<file path="src/rtl/cva5_types.sv">
// Shared FP result types: flopoco encodings, IEEE flag struct and instruction ids.
package cva5_types;

  localparam int ID_W = 4;
  typedef logic [ID_W-1:0] id_t;

  // [33:32] exception class, [31] sign, [30:23] exponent, [22:0] fraction
  typedef logic [33:0] flopoco_t;

  localparam logic [1:0] FP_ZERO   = 2'b00;
  localparam logic [1:0] FP_NORMAL = 2'b01;
  localparam logic [1:0] FP_INF    = 2'b10;
  localparam logic [1:0] FP_NAN    = 2'b11;

  localparam logic [31:0] CANONICAL_NAN = 32'h7FC0_0000;

  typedef struct packed {
    logic nv;
    logic dz;
    logic of;
    logic uf;
    logic nx;
  } fp_fflags_t;

endpackage

</file>
<file path="src/rtl/fp_result_pack_if.sv">
// Result-in / writeback-out bundle for fp_result_pack.
// Handshakes: a transfer happens on a clk edge where the valid (in_done / wb_done)
// and its ready (in_ack / wb_ack) are both 1; in_ack depends only on FIFO occupancy.
interface fp_result_pack_if;
  import cva5_types::*;

  logic       in_done;
  id_t        in_id;
  flopoco_t   in_rd;
  logic       in_ack;

  logic       wb_done;
  id_t        wb_id;
  logic [31:0] wb_rd;
  fp_fflags_t wb_fflags;
  logic       wb_ack;

  modport slave (
    input  in_done, in_id, in_rd, wb_ack,
    output in_ack, wb_done, wb_id, wb_rd, wb_fflags
  );

  modport master (
    output in_done, in_id, in_rd, wb_ack,
    input  in_ack, wb_done, wb_id, wb_rd, wb_fflags
  );

endinterface

</file>
<file path="src/rtl/fp_flopoco_to_ieee.sv">
// Combinational flopoco -> IEEE-754 single conversion; shared with divide/sqrt.
module fp_flopoco_to_ieee
  import cva5_types::*;
(
  input  flopoco_t    rd,
  output logic [31:0] result,
  output fp_fflags_t  fflags
);

  always_comb begin
    result = '0;
    fflags = '0;
    case (rd[33:32])
      FP_ZERO:   result = {rd[31], 31'b0};
      FP_NORMAL: begin
        if (rd[30:23] != 8'd0) begin
          result = rd[31:0];
        end else begin
          // no subnormal support: flush to signed zero and flag it
          result    = {rd[31], 31'b0};
          fflags.uf = 1'b1;
          fflags.nx = 1'b1;
        end
      end
      FP_INF:    result = {rd[31], 8'hFF, 23'b0};
      default:   result = CANONICAL_NAN;
    endcase
  end

endmodule

</file>
<file path="src/rtl/fp_result_pack.sv">
// Converts FP MAC results to IEEE form and buffers them in a small in-order
// FIFO ahead of writeback.
module fp_result_pack
  import cva5_types::*;
#(
  parameter int DEPTH = 2
) (
  input  logic             clk,
  input  logic             rst,
  fp_result_pack_if.slave  bus
);

  localparam int PW = $clog2(DEPTH);
  localparam logic [PW:0] DEPTH_C = (PW+1)'(DEPTH);

  typedef struct packed {
    id_t         id;
    logic [31:0] rd;
    fp_fflags_t  fflags;
  } entry_t;

  entry_t        mem [DEPTH];
  logic [PW-1:0] head;
  logic [PW-1:0] tail;
  logic [PW:0]   count;

  logic [31:0]   conv_rd;
  fp_fflags_t    conv_fflags;
  logic          push;
  logic          pop;

  fp_flopoco_to_ieee u_conv (
    .rd     (bus.in_rd),
    .result (conv_rd),
    .fflags (conv_fflags)
  );

  assign bus.in_ack  = (count < DEPTH_C);
  assign bus.wb_done = (count != '0);
  assign push        = bus.in_done && bus.in_ack;
  assign pop         = bus.wb_done && bus.wb_ack;

  // Storage is deliberately not reset; the pointers and count gate its use.
  always_ff @(posedge clk) begin
    if (push) begin
      mem[tail] <= '{id: bus.in_id, rd: conv_rd, fflags: conv_fflags};
    end
  end

  always_ff @(posedge clk or negedge rst) begin
    if (!rst) begin
      head  <= '0;
      tail  <= '0;
      count <= '0;
    end else begin
      if (push) tail <= tail + 1'b1;
      if (pop)  head <= head + 1'b1;
      case ({push, pop})
        2'b10:   count <= count + 1'b1;
        2'b01:   count <= count - 1'b1;
        default: count <= count;
      endcase
    end
  end

  assign bus.wb_id     = mem[head].id;
  assign bus.wb_rd     = mem[head].rd;
  assign bus.wb_fflags = mem[head].fflags;

endmodule

</file>
<file path="src/flat_wrapper.sv">
// flat-port wrapper written by rule: the top's interface ports become plain ports
module fp_result_pack_flat import cva5_types::*;
#(
  parameter int DEPTH = 2
)
  (clk, rst, bus_in_done, bus_in_id, bus_in_rd, bus_wb_ack, bus_in_ack, bus_wb_done, bus_wb_id, bus_wb_rd, bus_wb_fflags);
  fp_result_pack_if bus_i ();
  input  logic clk;
  input  logic rst;
  input wire logic [$bits(bus_i.in_done)-1:0] bus_in_done;
  input wire logic [$bits(bus_i.in_id)-1:0] bus_in_id;
  input wire logic [$bits(bus_i.in_rd)-1:0] bus_in_rd;
  input wire logic [$bits(bus_i.wb_ack)-1:0] bus_wb_ack;
  output wire logic [$bits(bus_i.in_ack)-1:0] bus_in_ack;
  output wire logic [$bits(bus_i.wb_done)-1:0] bus_wb_done;
  output wire logic [$bits(bus_i.wb_id)-1:0] bus_wb_id;
  output wire logic [$bits(bus_i.wb_rd)-1:0] bus_wb_rd;
  output wire logic [$bits(bus_i.wb_fflags)-1:0] bus_wb_fflags;
  assign bus_i.in_done = bus_in_done;
  assign bus_i.in_id = bus_in_id;
  assign bus_i.in_rd = bus_in_rd;
  assign bus_i.wb_ack = bus_wb_ack;
  assign bus_in_ack = bus_i.in_ack;
  assign bus_wb_done = bus_i.wb_done;
  assign bus_wb_id = bus_i.wb_id;
  assign bus_wb_rd = bus_i.wb_rd;
  assign bus_wb_fflags = bus_i.wb_fflags;
  fp_result_pack #(.DEPTH(DEPTH)) u_core (.clk(clk), .rst(rst), .bus(bus_i));
endmodule
</file>
<file path="config.mk">
export PLATFORM = asap7
export DESIGN_NAME = fp_result_pack_flat
export DESIGN_NICKNAME = d
export VERILOG_FILES = /design/src/rtl/cva5_types.sv /design/src/rtl/fp_result_pack_if.sv /design/src/rtl/fp_flopoco_to_ieee.sv /design/src/rtl/fp_result_pack.sv /design/src/flat_wrapper.sv
export SDC_FILE = /design/constraint.sdc
export NUM_CORES = 1
export LEC_CHECK = 0
export ABC_AREA = 1
export BUFFER_PORTS_ARGS = -buffer_cell BUFx2_ASAP7_75t_R
export CORE_MARGIN = 3
export CORE_UTILIZATION = 40
export CORNER = TC
export CTS_CLUSTER_SIZE = 10
export DETAILED_ROUTE_END_ITERATION = 10
export GPL_TIMING_DRIVEN = 0
export PLACE_DENSITY = 0.61
export SYNTH_ARGS = -nofsm -noshare
export SYNTH_HDL_FRONTEND = slang
export SYNTH_HIERARCHICAL = 1
export SYNTH_MINIMUM_KEEP_SIZE = 0
export SYNTH_SLANG_ARGS = --single-unit
</file>
<file path="constraint.sdc">
# times in ps, capacitances in fF
create_clock -name clk -period 260 [get_ports clk]
set_clock_uncertainty 10 [all_clocks]
set_input_delay 78 -clock clk [delete_from_list [all_inputs] [get_ports clk]]
set_output_delay 78 -clock clk [all_outputs]
set_load 10 [all_outputs]
</file>
After elaboration in Yosys (flattened, before gate mapping). Memories as Yosys holds them, arrays and structs flattened. Index checks and enable logic that the tools add are counted.

Add/sub/neg operators: 4. $mul: 0. Divide/modulo/power cells: 0. Order comparisons: 1. Equality and inequality tests: 4. Shifts and indexed selects: 0. Multiplexer cells: 7. Bitwise operators: 0. Reduce and logical (&&, ||, !) cells: 6.

Operator list (count): $pmux W32 S3 (1); $mux W31 (1); $reduce_bool A8 Y1 (1); $eq A2 B1 Y1 const B (2); $eq A2 B2 Y1 const B (2); $mux W2 (2); $pmux W2 S2 (1); $reduce_bool A2 Y1 (2); $add A1 B1 Y1 const B (2); $add A2 B1 Y2 const B (1); $logic_and A1 B1 Y1 (2); $logic_not A2 Y1 (1); $lt A2 B2 Y1 const B (1); $mux W1 (2); $sub A2 B1 Y2 const B (1).

Flip-flop bits (word level): 4. Bits in latches: 0. Memory bits (writable): 76. ROM bits: 0. Memories kept: 1.

Memory list: u_core.mem (depth 2, width 38, rd ports 1, clocked after memory_dff 0, wr ports 1, line fp_result_pack.sv:22) `entry_t mem [DEPTH];`.

Logic depth before layout (Yosys ltp). Gate-level depths: netlist of run 1.

Depth after elaboration: 4. Depth in mapped cells: 7. Gate-level depth less buffers: 6.

By module. The synthesis of run 1 kept the hierarchy.

Modules (own cells, without submodules): fp_result_pack (instances 1, cells each 513, area an instance 62.956 um^2); fp_flopoco_to_ieee (instances 1, cells each 109, area an instance 8.427 um^2).

Least setup slack after synthesis of run 1. No wires, ideal clock.

Kind: register to output. Start point: register u_core.count[1]. End point: output bus_wb_done. Arrival: 197.9 ps. Data required time: 172.0 ps. Setup slack: -25.9 ps. Cell stages (with the launch flop): 2. Cells stage by stage: DFFASRHQNx1 -> NAND2x1.

Longest elaborated chain between the ends: 1.

Ends and longest elaborated chain: start, declared (line fp_result_pack.sv:25) `logic [PW:0] count;`; start signal, assigned (line fp_result_pack.sv:59) `2'b10: count <= count + 1'b1;`; start signal, assigned (line fp_result_pack.sv:60) `2'b01: count <= count - 1'b1;`; start signal, assigned (line fp_result_pack.sv:61) `default: count <= count;`; $reduce_bool A2 Y1 (line fp_result_pack.sv:39) `assign bus.wb_done = (count != '0);`; end, declared (line flat_wrapper.sv:15) `output wire logic [$bits(bus_i.wb_done)-1:0] bus_wb_done;`.

Every way passes these cells.

Worst setup path in the final report of run 1.
Start point: register u_core.head. End point: output bus_wb_rd[20].

Longest elaborated chain between the ends: 1.

Ends and longest elaborated chain: start, declared (line fp_result_pack.sv:23) `logic [PW-1:0] head;`; start signal, assigned (line fp_result_pack.sv:57) `if (pop) head <= head + 1'b1;`; $mem_v2 Z2 W38; end, declared (line flat_wrapper.sv:17) `output wire logic [$bits(bus_i.wb_rd)-1:0] bus_wb_rd;`.

Every way passes these cells.

==> metrics.md, run 1 <==
| Metric | Value |
|---|---|
| Status | `finished with violations` |
| Failing checks | `setup timing` |
| WL final | `between 1500 and 2000 microns` |
| Setup ws final | `-85.0 ps` |
| Die X | `19.4 microns` |
| Setup-failing EPs final | `43` |
| Vias/cell | `6.06` |
| WL/cell | `2.01 microns` |
| Routability Congestion | `0.521` |
| Share of the synthesized area in the top cell type | `33.5%` |
| Avg Synthesized Cell Area | `0.115 sq um` |
| Setup crit start kind | `flip-flop` |
| Worst-margin pin slew | `69.6 ps` |
| Buffers on Ports | `84` |
| RSZ-0062 raised after global routing | `yes` |
| Worst hold slack | `between 4 and 5 ps` |
| Slew headroom | `between 70% and 80%` |
| Initial Util | `around 41%` |
| Max Slew Vio Count | `0` |
| Leakage | `81.7 nW` |
| TritonCTS Buffers | `9` |
| #FFs+latches synth | `86` |
| Diodes inserted | `0` |
| Clk buf depth | `2` |
| Die area | `375 sq um` |
| Die H | `19.4 microns` |
| Post-detailed-route DRC marker count | `0` |
| Largest net degree at the start of global routing | `15` |
| Antenna-violating nets left | `0` |
| Synth unique cells | `21` |
| CTS Sinks | `86` |
| Worst EP required | `roughly 170 ps` |
| CP max-delay cell | `DFFASRHQNx1` |
| Total GRT Usage | `around 5.4%` |
| Crit path buffers/inverters | `2` |
| Cells after synthesis | `around 620` |
| Hold Vio Cnt, Final | `0` |
| Root Buffer | `BUFx4` |
| Worst Hold Class | `primary input to asynchronous set/reset pin` |
| Max Cap Viol | `0` |
| Std-Cell Core Area | `around 170 sq um` |
| Detailed placer's ending HPWL | `around 1300 microns` |
| CP peak stage delay | `67 ps` |
| Number of global-route vias before repair | `4735` |
| Total gr overflow | `0` |
| Critical Path AT | `roughly 260 ps` |
| I/O pin total | `85` |
| Clock transition at path regs | `27 ps` |
| Clock Latency Late Sink | `66 ps` |
| Worst Setup End Kind | `primary output` |
| Most frequent cells in the layout | `166 x OAI21x1, 159 x INVx1, 82 x DFFHQNx1` |
| Rows | `48` |
| CTS tree | `built` |
| First-pass GRT wire length | `about 2500 microns` |
| Largest delay share family, worst path | `buffers and inverters` |
| Setup WS pre-CTS | `-30.2 ps` |
| Post-synthesis cell area | `71.4 sq um` |
| Final #Nets | `769` |
| H-tree Lvls | `3` |
| Biggest area consumer among synthesized cells | `DFFHQNx1` |
| Synth area leaders | `DFFHQNx1 33%, OAI21x1 27%, INVx1 9.7%` |
| Final Critical Period | `345 ps` |
| Most common cell after layout, fill and taps aside | `OAI21x1` |
| Max FO, Critical Path | `10` |
| Max VDD drop | `7.45 mV` |
| Final Cycle Share | `133%` |
| Critical path cell sequence | `BUFx3, NOR2x1, AO21x2, BUFx2` |
| Ratio of cells with drive above 1 in the final layout | `28.1%` |
| PD cells | `around 33000 mW/mm^2` |
| DR vias | `5019` |
| Sequential fraction of the synthesis area | `35.6%` |
| Iter 0 DRT Violations | `84` |
| Max frequency | `between 2000 and 3000 MHz` |
| WS Path Type | `flip-flop to primary output` |
| YS warnings | `34` |
| Drt pass-1 iters | `4` |
| Layout area overhead | `23.7%` |
## cell usage after synthesis (all sizes together)
cell type / count
OAI21: 166
INV: 160
DFFHQN: 82
NOR2: 70
BUF: 49
AO21: 42
OR3: 24
AOI21: 10
NAND2: 8
DFFASRHQN: 4
AND2: 2
OA21: 1
TIEHI: 1
TIELO: 1
XNOR2: 1
XOR2: 1
## what timing repair did
item | in CTS | in global routing
hold buffers | 1 | 0
endpoints found under the hold margin | 4 | 0
endpoints found under the setup margin | 43 | 82
pin swaps | 1 | 0
resized for setup | 119 | 26
setup buffers | 3 | 1
## layout make-up
cell class / count / area (sq um)
clock inverters: 2 / 0.175
well taps: 96 / 2.80
plain buffers: 49 / 6.33
fillers: 974 / 83.9
inverters: 160 / 7.04
clock buffers: 14 / 2.19
multi-input cells: 325 / 34.6
flip-flops and latches: 86 / 25.4
repair buffers: 89 / 9.40
tie cells: 7 / 0.306
## power by group
| group | switching, mW | internal, mW | total [mW] |
|---|---|---|---|
| logic | 1.11 | 0.669 | 1.78 |
| registers | 0.0842 | 0.694 | 0.778 |
| clock network | 0.141 | 0.169 | 0.310 |
## per-layer routing
layer | wire, microns | up-vias | share of wire, % | global-route usage [%]
M4 | 197 | 44 | 12 | 3.51
M2 | 655 | 2665 | 39 | 11.2
M3 | 745 | 206 | 45 | 10.3
M6 | 0 | 0 | 0 | 0
M1 | - | 2104 | - | -
M7 | 0 | - | 0 | 0
M5 | 64 | 0 | 3.8 | 1.52
## sequential cells by signal, summed over array words and instances (netlist names)
signal and cells:
u_core/mem 82, u_core/count 2, u_core/tail 1, u_core/head 1
## path summary, 6_finish.rpt
kind / slack [ps] / cells past startpoint / start / endpoint
min in group clk: 20 / 3 / bus_in_id[2] / u_core/mem[0][39]$_DFFE_PP_
worst min-delay path: 4 / 2 / rst / u_core/count[0]$_DFFE_PN0P_
max in group asynchronous: 221 / 2 / rst / u_core/head$_DFFE_PN0P_
worst max-delay path: -85 / 4 / u_core/head$_DFFE_PN0P_ / bus_wb_rd[20]
worst max register to register: 8 / 6 / u_core/count[1]$_DFFE_PN0P_ / u_core/mem[0][10]$_DFFE_PP_
worst min register to register: 50 / 3 / u_core/mem[0][3]$_DFFE_PP_ / u_core/mem[0][3]$_DFFE_PP_
## cell families after synthesis
family / after synthesis / synth area share, %
buffers and inverters: 209 / 16.9
flip-flops: 86 / 35.6
AO/OA/AOI/OAI: 219 / 34.0
other: 2 / 0.123
XOR/XNOR: 2 / 0.449
AND/OR/NAND/NOR: 104 / 12.8
## metrics by stage
step                      cells  util, %  instance area, sq um  total power [mW]  setup TNS [ps]
after floorplan             627        -                  72.7              2.12           -1331
after detailed placement    807     47.4                  81.6              2.38           -1238
after CTS                   827     50.8                  87.4              2.86           -3523
final                       828     51.3                  88.3              2.87           -3341
after global routing        828     51.3                  88.3              2.97           -3773
after global placement      807     47.4                  81.6              2.37           -1243
Note: power is estimated with default switching activity, not from simulation.
==> run 2, diff against run 1 <==
- CORE_ASPECT_RATIO: unset -> 0.75
- CTS_CLUSTER_SIZE: 10 -> unset
- GPL_TIMING_DRIVEN: 0 -> unset
==> metrics.md, run 2 (synthesis gave the netlist of run 1 again) <==
| Metric | Value |
|---|---|
| Worst-margin pin slew | `165 ps` |
| CTS Sinks | `86` |
| Placed insts | `778` |
| RSZ-0062 raised after global routing | `yes` |
| Max Cap Viol | `0` |
| Setup crit start kind | `flip-flop` |
| Worst r2r path cells | `5` |
| Final Instance Area | `86.6 sq um` |
| Comb pwr share | `63.3%` |
| Clock power share | `under 10%` |
| Fill cells | `a little under 900` |
| Root Buffer | `BUFx4` |
| WL/cell | `2.04 microns` |
| Sw Pwr | `around 1.3 mW` |
| Max reg flops | `about 80` |
| WS Path Type | `flip-flop to primary output` |
| Max VDD drop | `10.8 mV` |
| Setup WS pre-CTS | `-26.4 ps` |
| M2 WL | `about 640 microns` |
| I/O pin total | `85` |
| Max frequency | `2870 MHz` |
| Post-detailed-route DRC marker count | `0` |
| Drt pass-1 iters | `4` |
| Largest net degree at the start of global routing | `51` |
| First-pass GRT wire length | `2480 microns` |
| Ratio of cells with drive above 1 in the final layout | `27.6%` |
| Most frequent cells in the layout | `166 x OAI21x1, 159 x INVx1, 82 x DFFHQNx1` |
| Layout area overhead | `21.3%` |
| Die H | `17.6 microns` |
| Post-route non-filler standard cell count | `804` |
| Final Critical Period | `349 ps` |
| Routability Congestion | `approximately 0.55` |
| Top reg by flops | `u_core/mem` |
| Max layer used | `M5` |
| Critical Path AT | `261 ps` |
| Initial Util | `41.9%` |
| Final Cycle Share | `134%` |
| Number of global-route vias before repair | `~4.8k` |
| Hold Vio Cnt, Final | `0` |
| Clock transition at path regs | `around 26 ps` |
| Sw frac | `between 40% and 50%` |
| Routed wl M3 | `roughly 700 microns` |
| Worst hold slack | `about 6.1 ps` |
| Die X | `21.4 microns` |
| Worst Setup End Kind | `primary output` |
| Vias/cell | `between 6 and 7` |
| Slew headroom | `48.5%` |
| Status | `finished with violations` |
| Worst Hold Class | `primary input to asynchronous set/reset pin` |
| PD cells | `32200 mW/mm^2` |
| Diodes inserted | `0` |
| Most common cell after layout, fill and taps aside | `OAI21x1` |
| Total GRT Usage | `5.24%` |
| Failing checks | `setup timing` |
| Max FO, Critical Path | `19` |
| Iter 0 DRT Violations | `33` |
| Buffers on Ports | `84` |
| Biggest regs | `u_core/mem x82, u_core/count x2` |
| WL final | `1640 microns` |
| Placed Area | `79.9 sq um` |
| Flop pwr share | `about 28%` |
| TritonCTS Buffers | `9` |
| Total gr overflow | `0` |
| DR vias | `5053` |
| H-tree Lvls | `3` |
| Std-Cell Core Area | `170 sq um` |
| Antenna-violating nets left | `0` |
| M4 WL post-DR | `210 microns` |
| Die area | `376 sq um` |
| Rows | `41` |
| Max Slew Vio Count | `0` |
| Setup-failing EPs final | `43` |
| CTS tree | `built` |
| Leakage | `79.7 nW` |
| Clk buf depth | `2` |
| Clock Latency Late Sink | `66 ps` |
| Detailed placer's ending HPWL | `1210 microns` |
| Final #Nets | `between 700 and 800` |
| Worst EP required | `172 ps` |
| Internal power | `1.47 mW` |
| Setup ws final | `-88.9 ps` |
[run 2: changes by cell type in the layout (fill, tap and decap cells not counted), sizes merged]
cell,before,now
BUF,152,144
INV,162,160
[run 2: final timing paths]
path / from / to / slack, ps
min in group clk: bus_in_id[0] / u_core/mem[0][37]$_DFFE_PP_ / 24
worst min-delay path: rst / u_core/count[1]$_DFFE_PN0P_ / 6
worst max-delay path: u_core/head$_DFFE_PN0P_ / bus_wb_id[2] / -89
max in group asynchronous: rst / u_core/tail$_DFFE_PN0P_ / 218
worst min register to register: u_core/mem[0][6]$_DFFE_PP_ / u_core/mem[0][6]$_DFFE_PP_ / 50
worst max register to register: u_core/count[1]$_DFFE_PN0P_ / u_core/mem[1][28]$_DFFE_PP_ / 8
[run 2: layer usage]
| metal | up-vias | GRT usage (%) |
|---|---|---|
| M6 | 0 | 0 |
| M1 | 2084 | - |
| M5 | 0 | 1.71 |
| M4 | 73 | 3.80 |
| M3 | 210 | 9.38 |
| M7 | - | 0 |
| M2 | 2686 | 10.9 |
[run 2: repair_timing]
item,in CTS,in global routing
pin swaps,1,3
endpoints found under the hold margin,4,0
setup endpoints to repair,43,80
gates resized for setup,131,17
hold buffers,1,0
setup buffers,4,4
gates cloned,0,3
[run 2: power by group through the flow]
stage	clock network (mW)	registers, mW	logic [mW]
floorplan	0	0.803	1.31
global placement	0	0.807	1.51
detailed placement	0	0.809	1.53
CTS	0.241	0.786	1.75
global route	0.253	0.796	1.84
finish	0.237	0.787	1.76
[run 2: area by class of cell]
type / count / area [sq um] / area share (%)
Multi-Input combinational cell: 325 / 34.7 / 40.1
Sequential cell: 86 / 25.4 / 29.4
Timing Repair Buffer: 128 / 15.1 / 17.4
Inverter: 160 / 7.04 / 8.13
Tap cell: 82 / 2.39 / 2.76
Clock buffer: 16 / 1.69 / 1.95
Tie cell: 7 / 0.306 / 0.353
[run 2: worst max-delay path, cell delays in order (launching register included)]
cell and delay, ps:
DFFASRHQNx1 66, BUFx6f 31, BUFx12f 25, NOR2x1 15, AO21x2 27, BUFx6f 22
[run 2: through the flow]
step	total power, mW	TNS [ps]	utilization (%)
2_1_floorplan	2.12	-1331	-
3_3_place_gp	2.32	-707	46.9
3_5_place_dp	2.34	-753	46.9
4_1_cts	2.77	-3500	50.2
5_1_grt	2.89	-3942	50.8
6_report	2.79	-3415	50.8
==> run 3, diff against run 2 <==
- CORE_ASPECT_RATIO: 0.75 -> 1.4
- REMOVE_ABC_BUFFERS: unset -> 1
- TNS_END_PERCENT: unset -> 1
==> metrics.md, run 3 (synthesis gave the netlist of run 1 again) <==
| Metric | Value |
|---|---|
| Die area | `377 sq um` |
| Final Cycle Share | `133%` |
| Setup-failing EPs final | `43` |
| Leakage | `77.7 nW` |
| Placed Area | `79.0 sq um` |
| Max frequency | `2900 MHz` |
| I/O pin total | `85` |
| Total gr overflow | `0` |
| Std-Cell Core Area | `173 sq um` |
| RSZ-0062 raised after global routing | `yes` |
| Reg-to-reg setup timing slack | `11 ps` |
| Ratio of cells with drive above 1 in the final layout | `19.7%` |
| Total GRT Usage | `5.21%` |
| Detailed placer's ending HPWL | `about 1100 microns` |
| Post-detailed-route DRC marker count | `0` |
| Die X | `around 17 microns` |
| Worst Hold Class | `primary input to asynchronous set/reset pin` |
| Max Cap Viol | `0` |
| Setup ws final | `-85.1 ps` |
| Max reg flops | `82` |
| Antenna-violating nets left | `0` |
| CTS tree | `built` |
| FF-to-FF End | `u_core/mem[0][12]$_DFFE_PP_` |
| Worst Setup End Kind | `primary output` |
| CP startpoint | `u_core/head$_DFFE_PN0P_` |
| Critical Path AT | `257 ps` |
| Worst-margin pin slew | `109 ps` |
| Max FO, Critical Path | `7` |
| First-pass GRT wire length | `2510 microns` |
| Initial Util | `41.3%` |
| Worst EP required | `172 ps` |
| Largest net degree at the start of global routing | `47` |
| Setup_tns | `-3415 ps` |
| Iter 0 DRT Violations | `63` |
| Max Slew Vio Count | `0` |
| Biggest regs | `u_core/mem x82, u_core/count x2` |
| Slew headroom | `66.0%` |
| Most common cell after layout, fill and taps aside | `OAI21x1` |
| PD cells | `32700 mW/mm^2` |
| CTS Sinks | `86` |
| H-tree Lvls | `3` |
| Status | `finished with violations` |
| Diodes inserted | `0` |
| Drt pass-1 iters | `4` |
| Routability Congestion | `0.523` |
| Rows | `57` |
| TritonCTS Buffers | `9` |
| Top reg by flops | `u_core/mem` |
| Setup crit start kind | `flip-flop` |
| Final #Nets | `744` |
| Number of global-route vias before repair | `slightly below 5k` |
| Worst r2r src | `u_core/count[1]$_DFFE_PN0P_` |
| Vias/cell | `5.99` |
| Most frequent cells in the layout | `166 x OAI21x1, 159 x INVx1, 82 x DFFHQNx1` |
| Clock Latency Late Sink | `64 ps` |
| Final Instance Area | `86.3 sq um` |
| Buffers on Ports | `84` |
| DR vias | `~4.9k` |
| Failing checks | `setup timing` |
| WL/cell | `1.97 microns` |
| Final Critical Period | `345 ps` |
| Clock transition at path regs | `27 ps` |
| Clk buf depth | `2` |
| Die H | `21.8 microns` |
| Layout area overhead | `20.9%` |
| WS Path Type | `flip-flop to primary output` |
| CP Capture Point | `bus_wb_rd[26]` |
| WL final | `1620 microns` |
| Root Buffer | `BUFx4` |
| Max VDD drop | `13.6 mV` |
| Hold Vio Cnt, Final | `0` |
| Worst r2r path cells | `4` |
==> run 3: power by group <==
part / switching (mW) / internal [mW] / leakage [nW]
logic: 1.09 / 0.609 / 54.8
clock network: 0.147 / 0.191 / 3.72
registers: 0.0939 / 0.694 / 19.2
==> run 3: critical path, cell delays in order (launching register included) <==
cell	delay (ps)
DFFASRHQNx1	71
BUFx3	33
BUFx12f	22
NOR2x1	12
AO21x1	26
BUFx6f	24
==> run 3: area by class of cell <==
type / count / area [sq um]
multi-input combinational: 325 / 34.0
clock buffer: 13 / 2.35
clock inverter: 3 / 0.292
fill: 975 / 86.6
tie: 7 / 0.306
inverter: 160 / 7.04
tap: 114 / 3.32
sequential: 86 / 25.4
timing repair buffer: 113 / 13.6
==> run 3: routing by layer <==
metal	wire (microns)	global-route usage, %	up-vias
M6	0	0	0
M4	183	3.09	63
M3	780	10.4	212
M7	0	0	-
M2	554	9.74	2585
M1	-	-	2054
M5	97	2.26	0
==> run 3: worst min path at each step <==
stage,from,end,slack [ps]
after detailed placement,u_core/mem[0][11]$_DFFE_PP_,u_core/mem[0][11]$_DFFE_PP_,51
after global routing,rst,u_core/count[0]$_DFFE_PN0P_,4
after floorplan,rst,u_core/count[0]$_DFFE_PN0P_,47
final,rst,u_core/count[0]$_DFFE_PN0P_,7
after global placement,u_core/mem[0][38]$_DFFE_PP_,u_core/mem[0][38]$_DFFE_PP_,50
after CTS,rst,u_core/count[0]$_DFFE_PN0P_,5
==> run 3: metrics by stage <==
| step | util [%] | hold slack, ps | power (mW) | setup WS (ps) | cells |
|---|---|---|---|---|---|
| after floorplan | - | 46.8 | 1.84 | -385 | 578 |
| after global placement | 45.7 | 49.9 | 2.26 | -22.1 | 797 |
| after detailed placement | 45.7 | 50.7 | 2.28 | -23.4 | 797 |
| after CTS | 49.7 | 4.90 | 2.85 | -86.2 | 821 |
| after global routing | 49.9 | 3.83 | 2.93 | -94.6 | 821 |
| final | 49.9 | 7.18 | 2.82 | -85.1 | 821 |
==> run 3: timing repair <==
action                                 in CTS  in global routing
pin swaps                                   1                  0
endpoints found under the hold margin       4                  0
hold buffers                                1                  0
cloned                                      4                  0
setup endpoints to repair                  43                 43
setup buffers                               3                  0
gates resized for setup                   140                  4
